===== src/rtl/wave_capture_if.sv =====
// Sample-in and read-out signal bundle for wave_capture.
// Handshake: sample_in is taken when sample_valid=1. rd_data is popped on a cycle with
// rd_valid=1 and rd_ready=1. While rd_valid=1 and rd_ready=0, rd_data and rd_valid hold.
interface wave_capture_if;
    logic [7:0] sample_in;
    logic       sample_valid;
    logic       rd_ready;
    logic       rd_valid;
    logic [7:0] rd_data;

    modport master (output sample_in, output sample_valid, output rd_ready,
                    input  rd_valid,  input  rd_data);
    modport slave  (input  sample_in, input  sample_valid, input  rd_ready,
                    output rd_valid,  output rd_data);
endinterface


===== src/rtl/wave_capture.sv =====
// Triggered sample capture: arm, wait for counter_in==trigger_value, buffer CAP_LEN
// samples in a FIFO, then wait for the consumer to drain it.
module wave_capture #(
    parameter int DEPTH   = 16,
    parameter int CAP_LEN = 32
) (
    input  logic        clk,
    input  logic        reset,
    input  logic        arm,
    input  logic [31:0] counter_in,
    input  logic [31:0] trigger_value,
    wave_capture_if.slave bus,
    output logic [1:0]  state,
    output logic        overflow,
    output logic        capture_done
);
    typedef enum logic [1:0] {
        IDLE    = 2'd0,
        ARMED   = 2'd1,
        CAPTURE = 2'd2,
        DRAIN   = 2'd3
    } state_e;

    localparam int            AW       = $clog2(DEPTH);
    localparam logic [AW:0]   FULL_CNT = (AW+1)'(DEPTH);
    localparam logic [15:0]   LAST_CNT = 16'(CAP_LEN);

    state_e          state_q, state_d;
    logic [AW-1:0]   wr_ptr_q, rd_ptr_q;
    logic [AW:0]     count_q, count_d;
    logic [15:0]     smp_cnt_q, smp_cnt_d;
    logic            overflow_q, overflow_d;
    logic [7:0]      mem_q [DEPTH];

    logic fifo_empty, fifo_full, pop, take, push, drop;

    assign fifo_empty = (count_q == '0);
    assign fifo_full  = (count_q == FULL_CNT);
    assign pop        = !fifo_empty && bus.rd_ready;
    assign take       = (state_q == CAPTURE) && bus.sample_valid;
    // A pop in the same cycle frees the slot, so a full FIFO still accepts the push.
    assign push       = take && (!fifo_full || pop);
    assign drop       = take && fifo_full && !pop;

    always_comb begin
        state_d      = state_q;
        smp_cnt_d    = smp_cnt_q;
        overflow_d   = overflow_q;
        capture_done = 1'b0;
        case (state_q)
            IDLE: begin
                if (arm) begin
                    state_d    = ARMED;
                    overflow_d = 1'b0;
                    smp_cnt_d  = '0;
                end
            end
            ARMED: begin
                if (counter_in == trigger_value) state_d = CAPTURE;
            end
            CAPTURE: begin
                if (take) begin
                    smp_cnt_d = smp_cnt_q + 16'd1;
                    if (drop) overflow_d = 1'b1;
                    if (smp_cnt_q + 16'd1 == LAST_CNT) state_d = DRAIN;
                end
            end
            DRAIN: begin
                if (fifo_empty) begin
                    capture_done = 1'b1;
                    state_d      = IDLE;
                end
            end
            default: state_d = IDLE;
        endcase
    end

    always_comb begin
        count_d = count_q;
        case ({push, pop})
            2'b10:   count_d = count_q + 1'b1;
            2'b01:   count_d = count_q - 1'b1;
            default: count_d = count_q;
        endcase
    end

    always_ff @(posedge clk or posedge reset) begin
        if (reset) begin
            state_q    <= IDLE;
            wr_ptr_q   <= '0;
            rd_ptr_q   <= '0;
            count_q    <= '0;
            smp_cnt_q  <= '0;
            overflow_q <= 1'b0;
        end else begin
            state_q    <= state_d;
            count_q    <= count_d;
            smp_cnt_q  <= smp_cnt_d;
            overflow_q <= overflow_d;
            if (push) wr_ptr_q <= wr_ptr_q + AW'(1);
            if (pop)  rd_ptr_q <= rd_ptr_q + AW'(1);
        end
    end

    // Storage carries no reset; emptiness is tracked by count_q alone.
    always_ff @(posedge clk) begin
        if (push) mem_q[wr_ptr_q] <= bus.sample_in;
    end

    assign bus.rd_valid = !fifo_empty;
    assign bus.rd_data  = fifo_empty ? 8'h00 : mem_q[rd_ptr_q];
    assign state        = state_q;
    assign overflow     = overflow_q;
endmodule


===== src/flat_wrapper.sv =====
// flat-port wrapper written by rule: the top's interface ports become plain ports
module wave_capture_flat 
#(
    parameter int DEPTH   = 16,
    parameter int CAP_LEN = 32
)
  (clk, reset, arm, counter_in, trigger_value, state, overflow, capture_done, bus_sample_in, bus_sample_valid, bus_rd_ready, bus_rd_valid, bus_rd_data);
  wave_capture_if bus_i ();
  input  logic clk;
  input  logic reset;
  input  logic arm;
  input  logic [31:0] counter_in;
  input  logic [31:0] trigger_value;
  output logic [1:0] state;
  output logic overflow;
  output logic capture_done;
  input wire logic [$bits(bus_i.sample_in)-1:0] bus_sample_in;
  input wire logic [$bits(bus_i.sample_valid)-1:0] bus_sample_valid;
  input wire logic [$bits(bus_i.rd_ready)-1:0] bus_rd_ready;
  output wire logic [$bits(bus_i.rd_valid)-1:0] bus_rd_valid;
  output wire logic [$bits(bus_i.rd_data)-1:0] bus_rd_data;
  assign bus_i.sample_in = bus_sample_in;
  assign bus_i.sample_valid = bus_sample_valid;
  assign bus_i.rd_ready = bus_rd_ready;
  assign bus_rd_valid = bus_i.rd_valid;
  assign bus_rd_data = bus_i.rd_data;
  wave_capture #(.DEPTH(DEPTH), .CAP_LEN(CAP_LEN)) u_core (.clk(clk), .reset(reset), .arm(arm), .counter_in(counter_in), .trigger_value(trigger_value), .bus(bus_i), .state(state), .overflow(overflow), .capture_done(capture_done));
endmodule

===== config.mk =====
export PLATFORM = ihp-sg13g2
export DESIGN_NAME = wave_capture_flat
export DESIGN_NICKNAME = d
export VERILOG_FILES = /design/src/rtl/wave_capture_if.sv /design/src/rtl/wave_capture.sv /design/src/flat_wrapper.sv
export SDC_FILE = /design/constraint.sdc
export NUM_CORES = 1
export LEC_CHECK = 0
export BUFFER_PORTS_ARGS = -buffer_cell sg13g2_buf_2
export CORE_MARGIN = 18
export CORE_UTILIZATION = 59
export CTS_BUF_LIST = sg13g2_buf_8 sg13g2_buf_16
export CTS_CLUSTER_SIZE = 6
export DETAILED_ROUTE_END_ITERATION = 10
export GPL_ROUTABILITY_DRIVEN = 0
export PLACE_DENSITY = 0.87
export SYNTH_ARGS = -nofsm -noshare
export SYNTH_HDL_FRONTEND = slang
export SYNTH_SLANG_ARGS = --single-unit

===== constraint.sdc =====
create_clock -name clk -period 1.4 [get_ports clk]
set_input_delay 0.14 -clock clk [delete_from_list [all_inputs] [get_ports clk]]
set_output_delay 0.14 -clock clk [all_outputs]
set_load 0.02 [all_outputs]

==> metrics.md, run 1 <==
| Metric | Value |
|---|---|
| Run status | complete, but fails checks |
| Violations in the final reports | fanout limit, setup timing |
| Most frequent standard cell in the layout excluding fill and tap cells | sg13g2_dfrbpq_1 |
| Maximum number of pins on one net before global-route repair | 17 |
| Min Hold Slack | 0.0154 ns |
| Post-route fraction of the period consumed by the critical path | 1.12 |
| Layout Area Growth over Synthesis | 27.8% |
| Worst voltage drop across the vdd grid | 7.03 mV |
| Part of the total power dissipated in the clock network | 0.353 |
| H-tree lvl count | 5 |
| Number of top-level pins | 90 |
| Maximum number of buffers from clock root to sink | 3 |
| Rows | 41 |
| Setup crit start kind | flip-flop |
| FF-to-FF setup slack | -0.05 ns |
| Number of max-slew violations in the final report | 0 |
| Crit path DAT | 1.43 ns |
| Setup Viol. Count Final | 33 |
| Post-route non-filler standard cell count | 909 |
| Remaining max-slew budget at the tightest pin | 0.875 |
| Min Tclk post-route | 1.57 ns |
| 1st-pass router iterations | 4 |
| Layout net count | 988 |
| Tapcells inserted | 0 |
| Count of final hold-check violations | 0 |
| Count of placed standard cells including taps | 832 |
| Post-synthesis instance total | 608 |
| Standby leakage power | 523 nW |
| Die ar. | 37300 um2 |
| Wire length per cell | 31.7 um |
| Sequential fraction of the synthesis area | 0.539 |
| Sum of overflow across all layers after global routing | 0 |
| Die span in x | 193 um |
| Via count | 5701 |
| Initial core utilization | 0.600 |
| Switching power | 2.44 mW |
| Slew at the pin with the worst max-slew slack | 0.313 ns |
| Iter 0 DRT Violations | 380 |
| Wire length of the first global-routing pass | 42.7 mm |
| WP data required | 1.26 ns |
| Post-route setup slack | -0.167 ns |
| Root buf cell | sg13g2_buf_8 |
| Netlist cell types | 34 |
| Die boundary height | 193 um |
| Number of max-fanout violations in the final report | 1 |
| Critical path capture point type | primary output |
| TritonCTS clock tree | done |
| Cell internal power dissipation | 11.5 mW |
| Sw frac | 0.175 |
| #FFs+latches synth | 160 |
| Sum of negative setup slack | -1.41 ns |
| IO buf count | 89 |
| Overall global routing resource usage | 0.103 |
| CP max FO | 6 |
| Max cap viols | 0 |
| Setup skew after layout | 0.0155 ns |
| Insertion delay of the later-clocked pin in the worst-skew pair | 0.38 ns |
| Number of global-route vias before repair | 5885 |
| Relative contribution of combinational cells to total power | 0.182 |
| Vias per std cell | 6.27 |
| Hpwl dp | 20.2 mm |
| Number of antenna violations at the first check in global routing | 0 |
| Core occupancy in the finished layout | 0.767 |
| CTS buffer count | 49 |
| Seq pwr share | 0.465 |
| Number of antenna-violating nets in the routed design | 0 |
| Drc violations | 0 |
| Mean area per synthesized cell | 23.9 um2 |
| Aggregate routed wire length | 28.8 mm |
| Mapped cell area | 14600 um2 |
| Class of the tightest hold or removal check | input port to flip-flop |
| RSZ-0062 raised after global routing | yes |
| Yosys warns | 1 |
| Clock-pin transition on the worst setup and hold timing paths | 0.03 ns |
| Sink count of the clock tree | 160 |
| Proportion of layout cells with a drive suffix above 1 | 0.233 |
| P per Cell Area | 747 nW/um2 |
| Antenna diodes | 0 |
| Critical setup path kind | flip-flop to primary output |
| Area of the core | 24300 um2 |
| Commonest non-fill, non-tap cells in the layout | 154 x sg13g2_dfrbpq_1, 132 x sg13g2_mux2_1, 128 x sg13g2_tiehi, 96 x sg13g2_buf_2, 57 x sg13g2_buf_8 |
| Achievable clock frequency | 0.638 GHz |
[per-stage QoR]
step	cell area, um2	total power [mW]	setup WS (ns)
3_3_place_gp	16500	8.68	0.0220
4_1_cts	18400	13.8	-0.179
2_1_floorplan	15500	8.22	0.0174
6_report	18600	13.9	-0.167
5_1_grt	18600	14.2	-0.234
3_5_place_dp	16500	8.74	-0.0353
[registers in the layout, summed over array words and instances, names as in the netlist]
signal,cells
u_core.mem_q,128
u_core.smp_cnt_q,16
u_core.count_q,5
u_core.rd_ptr_q,4
u_core.wr_ptr_q,4
u_core.state,2
u_core.overflow,1
[area by class of cell]
class,count,area [um2]
tie,128,929
timing repair buffer,181,2110
sequential,160,7850
multi-input combinational,385,6160
inverter,6,39.9
clock buffer,49,1500
fill,850,5650
[cell usage after synthesis]
cell type	number	area share
sg13g2_dfrbpq_1	160	0.54
sg13g2_mux2_1	132	0.16
sg13g2_mux4_1	40	0.10
sg13g2_xnor2_1	35	0.035
sg13g2_nand2_1	33	0.016
sg13g2_o21ai_1	33	0.021
sg13g2_buf_1	30	0.015
sg13g2_nor2_1	16	0.0080
sg13g2_and2_1	15	0.0093
sg13g2_nand3_1	15	0.0093
sg13g2_buf_4	13	0.013
sg13g2_buf_2	11	0.0069
sg13g2_nand4_1	11	0.0082
sg13g2_xor2_1	8	0.0080
sg13g2_a21oi_1	7	0.0044
sg13g2_nor4_1	7	0.0052
sg13g2_nand2b_1	6	0.0037
sg13g2_nor2b_1	5	0.0031
sg13g2_and3_1	4	0.0035
sg13g2_inv_1	4	0.0015
sg13g2_a21o_1	3	0.0026
sg13g2_nand3b_1	3	0.0026
sg13g2_buf_8	2	0.0032
sg13g2_inv_2	2	0.0010
sg13g2_nor2b_2	2	0.0017
sg13g2_nor3_1	2	0.0012
sg13g2_nor4_2	2	0.0030
sg13g2_a21oi_2	1	0.0010
sg13g2_a221oi_1	1	0.0010
sg13g2_and2_2	1	0.00075
sg13g2_nor2_2	1	0.00075
sg13g2_nor3_2	1	0.0011
sg13g2_or2_1	1	0.00062
sg13g2_tiehi	1	0.00050
[repair_timing]
action | CTS | global route
setup endpoints to repair | 45 | 106
pin swaps | 2 | 5
hold buffers | 6 | 0
resized for setup | 31 | 24
hold endpoints to repair | 13 | 0
setup buffers | 8 | 15
[routing by layer]
metal,vias to the layer above,global-route usage,routed length (um)
Metal1,2832,-,-
Metal2,2655,0.287,17200
Metal3,210,0.138,10500
Metal4,4,0.00168,1090
Metal5,-,0,28
[worst paths after layout]
path | endpoint | from | cells past startpoint
setup reg to reg | u_core.mem_q[14][3] | u_core.count_q[2] | 9
hold reg to reg | u_core.mem_q[3][5] | u_core.mem_q[3][5] | 1
setup / recovery | bus_rd_data[3] | u_core.rd_ptr_q[0] | 6
max in group asynchronous | u_core.smp_cnt_q[2] | reset | 3
hold / removal | u_core.mem_q[4][4] | bus_sample_in[4] | 2
min in group asynchronous | u_core.state[0] | reset | 2
[logic make-up (layout without fill, tap and decap cells)]
kind of cell	count (synthesis)	after routing	share of synthesized area
mux	172	172	0.269
xor+xnor	43	43	0.0429
compound gates	45	45	0.0295
other cells	1	128	0.000499
simple gates	125	125	0.0788
flops	160	160	0.539
buf+inv	62	236	0.0405
[power by group through the flow]
stage	logic (mW)	clock network, mW	registers (mW)
after floorplan	1.81	0	6.41
after global placement	2.20	0	6.48
after detailed placement	2.24	0	6.50
after CTS	2.45	4.93	6.45
after global routing	2.62	5.14	6.47
final	2.53	4.90	6.46
[worst max-delay path, stage by stage (launching register included)]
cell and delay (ns):
sg13g2_dfrbpq_2 0.20, sg13g2_buf_8 0.10, sg13g2_buf_2 0.10, sg13g2_mux4_1 0.27, sg13g2_mux4_1 0.21, sg13g2_and2_2 0.10, sg13g2_buf_8 0.08
Note: power is estimated with default switching activity, not from simulation.
==> run 2, diff against run 1 <==
Clock period 1.4 ns to 1.8 ns, I/O delays scaled along.
==> metrics.md, run 2 (synthesis results as in run 1) <==
| Metric | Value |
|---|---|
| Run status | complete, but fails checks |
| Violations in the final reports | fanout limit |
| Vias per std cell | 6.21 (-1.0%) |
| Initial core utilization | 0.600 (unchanged) |
| Number of flip-flops under the largest register name | 128 (unchanged) |
| P per Cell Area | 592 nW/um2 (-21%) |
| Layout Area Growth over Synthesis | 22.1% |
| CTS buffer count | 49 (unchanged) |
| Iter 0 DRT Violations | 288 (-24%) |
| Aggregate routed wire length | 26.3 mm (-8.5%) |
| CP top delay family | multiplexers |
| Critical register-to-register path endpoint | u_core.mem_q[0][1] |
| Die boundary height | 193 um (unchanged) |
| Wire length per cell | 30.1 um (-5.0%) |
| Metal3 wire length | 10.2 mm (-3.0%) |
| Sum of overflow across all layers after global routing | 0 (unchanged) |
| Number of global-route vias before repair | 5730 (-2.6%) |
| Metal2 capacity usage during global routing | 0.267 (-0.0192) |
| Crit path DAT | 1.54 ns (+0.11 ns) |
| Sink count of the clock tree | 160 (unchanged) |
| Post-route fraction of the period consumed by the critical path | 0.953 |
| Setup Viol. Count Final | 0 (-100%) |
| Number of max-fanout violations in the final report | 1 (unchanged) |
| Clock-pin transition on the worst setup and hold timing paths | 0.03 ns (about the same) |
| Gr busiest metal | Metal2 |
| Critical R2R Launch | u_core.state[1] |
| CP max FO | 8 (+2) |
| Setup skew after layout | 0.00542 ns (-0.0101 ns) |
| Critical setup path kind | flip-flop to primary output |
| Overall Power | 10.5 mW (-24%) |
| Critical path depth | 5 (-1) |
| Remaining max-slew budget at the tightest pin | 0.866 (-0.00926) |
| Die span in x | 193 um (unchanged) |
| WP data required | 1.62 ns (+0.36 ns) |
| Number of antenna-violating nets in the routed design | 0 (unchanged) |
| Min Tclk post-route | 1.72 ns |
| 1st-pass router iterations | 4 (unchanged) |
| Critical path destination | bus_rd_data[2] |
| Worst path cell trace | buf_2 > mux4_1 > mux4_1 > and2_1 > buf_2 |
| Number of antenna violations at the first check in global routing | 0 (unchanged) |
| Largest register by flop count | u_core.mem_q |
| Overall global routing resource usage | 0.0976 (-0.00494) |
| Wire length of the first global-routing pass | 41.0 mm (-4.0%) |
| Cells on Worst Hold Path | 2 (unchanged) |
| Antenna diodes | 0 (unchanged) |
| Class of the tightest hold or removal check | input port to flip-flop |
| Worst setup path start | u_core.rd_ptr_q[1] |
| Layout net count | 954 (-3.4%) |
| Proportion of layout cells with a drive suffix above 1 | 0.183 (-0.0504) |
| Cell with the largest stage delay on the worst path | sg13g2_dfrbpq_1 |
| Most frequent standard cell in the layout excluding fill and tap cells | sg13g2_dfrbpq_1 |
| RSZ-0062 raised after global routing | no |
| Maximum number of pins on one net before global-route repair | 17 (unchanged) |
| Filler cells | 959 (+13%) |
| Metal3 Track Usage GR | 0.137 (-0.00169) |
| Top flop regs | u_core.mem_q x128, u_core.smp_cnt_q x16, u_core.count_q x5 |
| Drc violations | 0 (unchanged) |
| Critical path buffer and inverter count | 2 (-1) |
| Worst voltage drop across the vdd grid | 18.1 mV (+160%) |
| Metal4 layer wire length in the routed design | 537 um (-51%) |
| Setup crit start kind | flip-flop |
| FF-to-FF setup slack | 0.22 ns (+0.27 ns) |
| Metal2 WL | 15.6 mm (-9.2%) |
| Hpwl dp | 19.9 mm (-1.3%) |
| Rows | 41 (unchanged) |
| Maximum number of buffers from clock root to sink | 3 (unchanged) |
| Count of final hold-check violations | 0 (unchanged) |
| H-tree lvl count | 5 (unchanged) |
| Achievable clock frequency | 0.583 GHz |
| Number of top-level pins | 90 (unchanged) |
| Area of the core | 24300 um2 (unchanged) |
| Sum of negative setup slack | 0 ns (+1.41 ns) |
| Root buf cell | sg13g2_buf_8 |
| Max cap viols | 0 (unchanged) |
| Commonest non-fill, non-tap cells in the layout | 159 x sg13g2_dfrbpq_1, 132 x sg13g2_mux2_1, 128 x sg13g2_tiehi, 92 x sg13g2_buf_2, 46 x sg13g2_buf_1 |
| Tapcells inserted | 0 (unchanged) |
| Slew at the pin with the worst max-slew slack | 0.337 ns (+0.0232 ns) |
| GR Util Metal4 | 0.000599 (-0.00108) |
| Max incr delay on CP | 0.34 ns (+0.07 ns) |
| TritonCTS clock tree | done |
| Via count | 5432 (-4.7%) |
| IO buf count | 89 (unchanged) |
| Insertion delay of the later-clocked pin in the worst-skew pair | 0.37 ns (about the same) |
| Reg2Reg Depth | 6 (-3) |
| Die ar. | 37300 um2 (unchanged) |
| Number of max-slew violations in the final report | 0 (unchanged) |
| Critical path capture point type | primary output |
| Standby leakage power | 544 nW (+4.0%) |
run 2: stage by stage:
| stage | std cells | hold slack (ns) | cell area, um2 | utilization | setup slack (ns) |
|---|---|---|---|---|---|
| 3_5_place_dp | 822 | 0.292 | 16200 | 0.667 | 0.224 |
| 5_1_grt | 875 | 0.00911 | 17800 | 0.733 | 0.00507 |
| 2_1_floorplan | 735 | 0.283 | 15500 | - | 0.417 |
| 6_report | 875 | 0.0249 | 17800 | 0.733 | 0.0849 |
| 3_3_place_gp | 822 | 0.287 | 16200 | 0.667 | 0.290 |
| 4_1_cts | 873 | 0.00728 | 17700 | 0.731 | -0.0140 |
run 2: cell type report:
cell class / count / area, um2 / area share
Multi-Input combinational cell: 385 / 6120 / 0.345
Inverter: 6 / 36.3 / 0.00204
Timing Repair Buffer: 147 / 1340 / 0.0753
Sequential cell: 160 / 7840 / 0.441
Tie cell: 128 / 929 / 0.0523
Clock buffer: 49 / 1500 / 0.0846
run 2: where the power goes:
group          internal (mW)  switching (mW)
Sequential              4.93           0.126
Clock                   2.63            1.17
Combinational           1.15           0.505
run 2: worst reg2reg max path: stages (launching register included):
cell and delay, ns:
sg13g2_dfrbpq_1 0.26, sg13g2_nand3b_1 0.15, sg13g2_a21oi_2 0.18, sg13g2_nor2b_2 0.16, sg13g2_nor2b_2 0.15, sg13g2_and2_1 0.31
sg13g2_mux2_1 0.24
run 2: timing repair:
| item | 4_1_cts | 5_1_grt |
|---|---|---|
| gates resized for setup | 2 | 6 |
| hold endpoints to repair | 2 | 0 |
| setup buffers | 0 | 2 |
| hold buffers | 2 | 0 |
| setup endpoints to repair | 8 | 8 |
run 2: layer usage:
metal	up-vias	part of all wire
Metal5	-	0.0012
Metal4	4	0.020
Metal3	136	0.39
Metal2	2534	0.59
Metal1	2758	-
run 2: worst min path at each step:
stage	slack [ns]	from	end
after global routing	0.009	bus_sample_in[6]	u_core.mem_q[4][6]
after global placement	0.29	u_core.overflow	u_core.overflow
after detailed placement	0.29	u_core.overflow	u_core.overflow
after CTS	0.007	bus_sample_in[0]	u_core.mem_q[14][0]
after floorplan	0.28	u_core.smp_cnt_q[2]	u_core.smp_cnt_q[2]
final	0.02	bus_sample_in[7]	u_core.mem_q[5][7]
==> run 3, diff against run 2 <==
Settings changed: CORE_UTILIZATION 59 to 30, PLACE_DENSITY 0.87 to 0.52.
==> metrics.md, run 3 (synthesis results as in run 1) <==
| Metric | Value |
|---|---|
| Commonest non-fill, non-tap cells in the layout | 159 x sg13g2_dfrbpq_1, 132 x sg13g2_mux2_1, 128 x sg13g2_tiehi, 96 x sg13g2_buf_2, 56 x sg13g2_buf_1 |
| Number of antenna violations at the first check in global routing | 0 (unchanged) |
| Run status | complete, but fails checks |
| Wire length of the first global-routing pass | 41.7 mm (+1.7%) |
| Via count | 5131 (-5.5%) |
| Max cap viols | 0 (unchanged) |
| Min Tclk post-route | 1.69 ns (-0.0267 ns) |
| H-tree lvl count | 5 (unchanged) |
| Area of the core | 48200 um2 (+99%) |
| Worst voltage drop across the vdd grid | 10.4 mV (-43%) |
| Drc violations | 0 (unchanged) |
| Most frequent standard cell in the layout excluding fill and tap cells | sg13g2_dfrbpq_1 |
| Hold path start | bus_sample_in[4] |
| CP max FO | 8 (unchanged) |
| Number of antenna-violating nets in the routed design | 0 (unchanged) |
| Overall Power | 10.6 mW (+1.1%) |
| Vias per std cell | 5.73 (-7.7%) |
| Proportion of layout cells with a drive suffix above 1 | 0.188 (+0.00485) |
| IO buf count | 89 (unchanged) |
| Post-DP Area | 16300 um2 (+0.93%) |
| Die span in x | 256 um (+33%) |
| Layout Area Growth over Synthesis | 23.7% |
| Maximum number of buffers from clock root to sink | 3 (unchanged) |
| Setup Viol. Count Final | 0 (unchanged) |
| Count of final hold-check violations | 0 (unchanged) |
| Summed area of non-filler cells in the final layout | 18000 um2 (+1.3%) |
| Crit path DAT | 1.51 ns (-0.03 ns) |
| Overall global routing resource usage | 0.0568 (-0.0408) |
| Standby leakage power | 2000 nW (+270%) |
| Critical R2R Launch | u_core.state[0] |
| Sum of negative setup slack | 0 ns (unchanged) |
| WP data required | 1.62 ns (about the same) |
| TritonCTS clock tree | done |
| Pre-CTS setup slack | 0.264 ns (+0.0402 ns) |
| Die boundary height | 256 um (+33%) |
| Seq pwr share | 0.476 (-0.005) |
| Reg2Reg Depth | 6 (unchanged) |
| Antenna diodes | 0 (unchanged) |
| Insertion delay of the later-clocked pin in the worst-skew pair | 0.37 ns (about the same) |
| Cells on Worst Hold Path | 2 (unchanged) |
| Max incr delay on CP | 0.29 ns (-0.05 ns) |
| Number of flip-flops under the largest register name | 128 (unchanged) |
| Critical register-to-register path endpoint | u_core.mem_q[12][2] |
| Post-route setup slack | 0.112 ns (+0.0267 ns) |
| Sw frac | 0.173 (+0.00257) |
| Switching power | 1.84 mW (+2.6%) |
| Number of global-route vias before repair | 5680 (-0.87%) |
| Post-route fraction of the period consumed by the critical path | 0.938 (-0.0148) |
| 1st-pass router iterations | 4 (unchanged) |
| Number of top-level pins | 90 (unchanged) |
| Top flop regs | u_core.mem_q x128, u_core.smp_cnt_q x16, u_core.count_q x5 |
| FF-to-FF setup slack | 0.29 ns (+0.07 ns) |
| Rows | 58 (+41%) |
| Cell internal power dissipation | 8.78 mW (+0.75%) |
| Root buf cell | sg13g2_buf_8 |
| Clock-pin transition on the worst setup and hold timing paths | 0.03 ns (about the same) |
| Sink count of the clock tree | 160 (unchanged) |
| RSZ-0062 raised after global routing | no |
| Layout net count | 974 (+2.1%) |
| Critical setup path kind | flip-flop to primary output |
| Part of the total power dissipated in the clock network | 0.358 (-0.003) |
| Worst path cell trace | buf_8 > buf_8 > mux4_1 > mux4_1 > and2_1 > buf_2 |
| Tapcells inserted | 0 (unchanged) |
| Iter 0 DRT Violations | 133 (-54%) |
| CTS buffer count | 49 (unchanged) |
| Die ar. | 65700 um2 (+76%) |
| Class of the tightest hold or removal check | input port to flip-flop |
| Initial core utilization | 0.302 (-0.298) |
| Cell with the largest stage delay on the worst path | sg13g2_mux4_1 |
| Number of max-fanout violations in the final report | 1 (unchanged) |
| Wire length per cell | 30.9 um (+2.5%) |
| Largest register by flop count | u_core.mem_q |
| Setup crit start kind | flip-flop |
| Number of max-slew violations in the final report | 0 (unchanged) |
| Slew at the pin with the worst max-slew slack | 0.359 ns (+0.0221 ns) |
| Relative contribution of combinational cells to total power | 0.166 (+0.008) |
| End point of the most critical hold path | u_core.mem_q[4][4] |
| Remaining max-slew budget at the tightest pin | 0.857 (-0.00882) |
| Sum of overflow across all layers after global routing | 0 (unchanged) |
| P per Cell Area | 590 nW/um2 (-0.24%) |
| Setup skew after layout | 0.00464 ns (-0.000777 ns) |
| Critical path capture point type | primary output |
| Maximum number of pins on one net before global-route repair | 17 (unchanged) |
| Violations in the final reports | fanout limit |
| Achievable clock frequency | 0.592 GHz (+1.6%) |
| Hpwl dp | 20.6 mm (+3.3%) |
| Aggregate routed wire length | 27.6 mm (+4.9%) |
==> run 3: cell count changes in the layout (fill, tap and decap cells not counted) <==
cell                  change
sg13g2_buf_1             +10
sg13g2_buf_2              +4
sg13g2_dlygate4sd3_1      +2
sg13g2_buf_8              +4
==> run 3: area by class of cell <==
type | instances | area (um2)
fill | 2959 | 30200
sequential | 160 | 7840
multi-input combinational | 385 | 6120
timing repair buffer | 167 | 1570
clock buffer | 49 | 1500
tie | 128 | 929
inverter | 6 | 36.3
==> run 3: routing by layer <==
layer   vias up  part of all wire  GRT usage  wire length (um)
Metal2     2308              0.54      0.135             15000
Metal5        -                 0          0                 0
Metal4        0            0.0028          0                76
Metal3       22              0.45     0.0957             12500
Metal1     2801                 -          -                 -
==> run 3: worst max-delay path: cells and delay by family, from the launching register on <==
| family | cells | cell delay (ns) |
|---|---|---|
| multiplexers | 2 | 0.56 |
| flip-flops | 1 | 0.18 |
| buffers and inverters | 3 | 0.30 |
| AND/OR/NAND/NOR | 1 | 0.10 |
==> run 3: worst max path at each step <==
stage	from	end	slack, ns	cells past startpoint
floorplan	u_core.state[1]	u_core.mem_q[12][0]	0.42	9
global placement	bus_sample_valid	u_core.mem_q[9][4]	0.27	8
detailed placement	u_core.state[0]	u_core.mem_q[12][6]	0.26	6
CTS	u_core.rd_ptr_q[0]	bus_rd_data[5]	0.005	6
global route	u_core.rd_ptr_q[0]	bus_rd_data[3]	0.01	6
finish	u_core.rd_ptr_q[0]	bus_rd_data[4]	0.11	6
==> run 3: through the flow <==
step                 util  std cells  hold WS (ns)
global route        0.374        895        0.0106
CTS                 0.372        889       0.00270
finish              0.374        895        0.0386
detailed placement  0.339        837         0.291
global placement    0.339        837         0.286
floorplan               -        735         0.283
==> run 3: repair_timing <==
| action | CTS | global route |
|---|---|---|
| endpoints found under the hold margin | 4 | 1 |
| hold buffers | 3 | 1 |
| setup buffers | 0 | 5 |
| pin swaps | 0 | 1 |
| gates resized for setup | 6 | 5 |
| endpoints found under the setup margin | 8 | 8 |
==> run 3: power by group through the flow <==
stage,combinational [mW],sequential (mW),clock [mW]
final,1.76,5.06,3.81
after global routing,1.85,5.08,4.03
after CTS,1.73,5.06,3.87
after detailed placement,1.70,5.10,0
after global placement,1.70,5.10,0
after floorplan,1.41,4.99,0
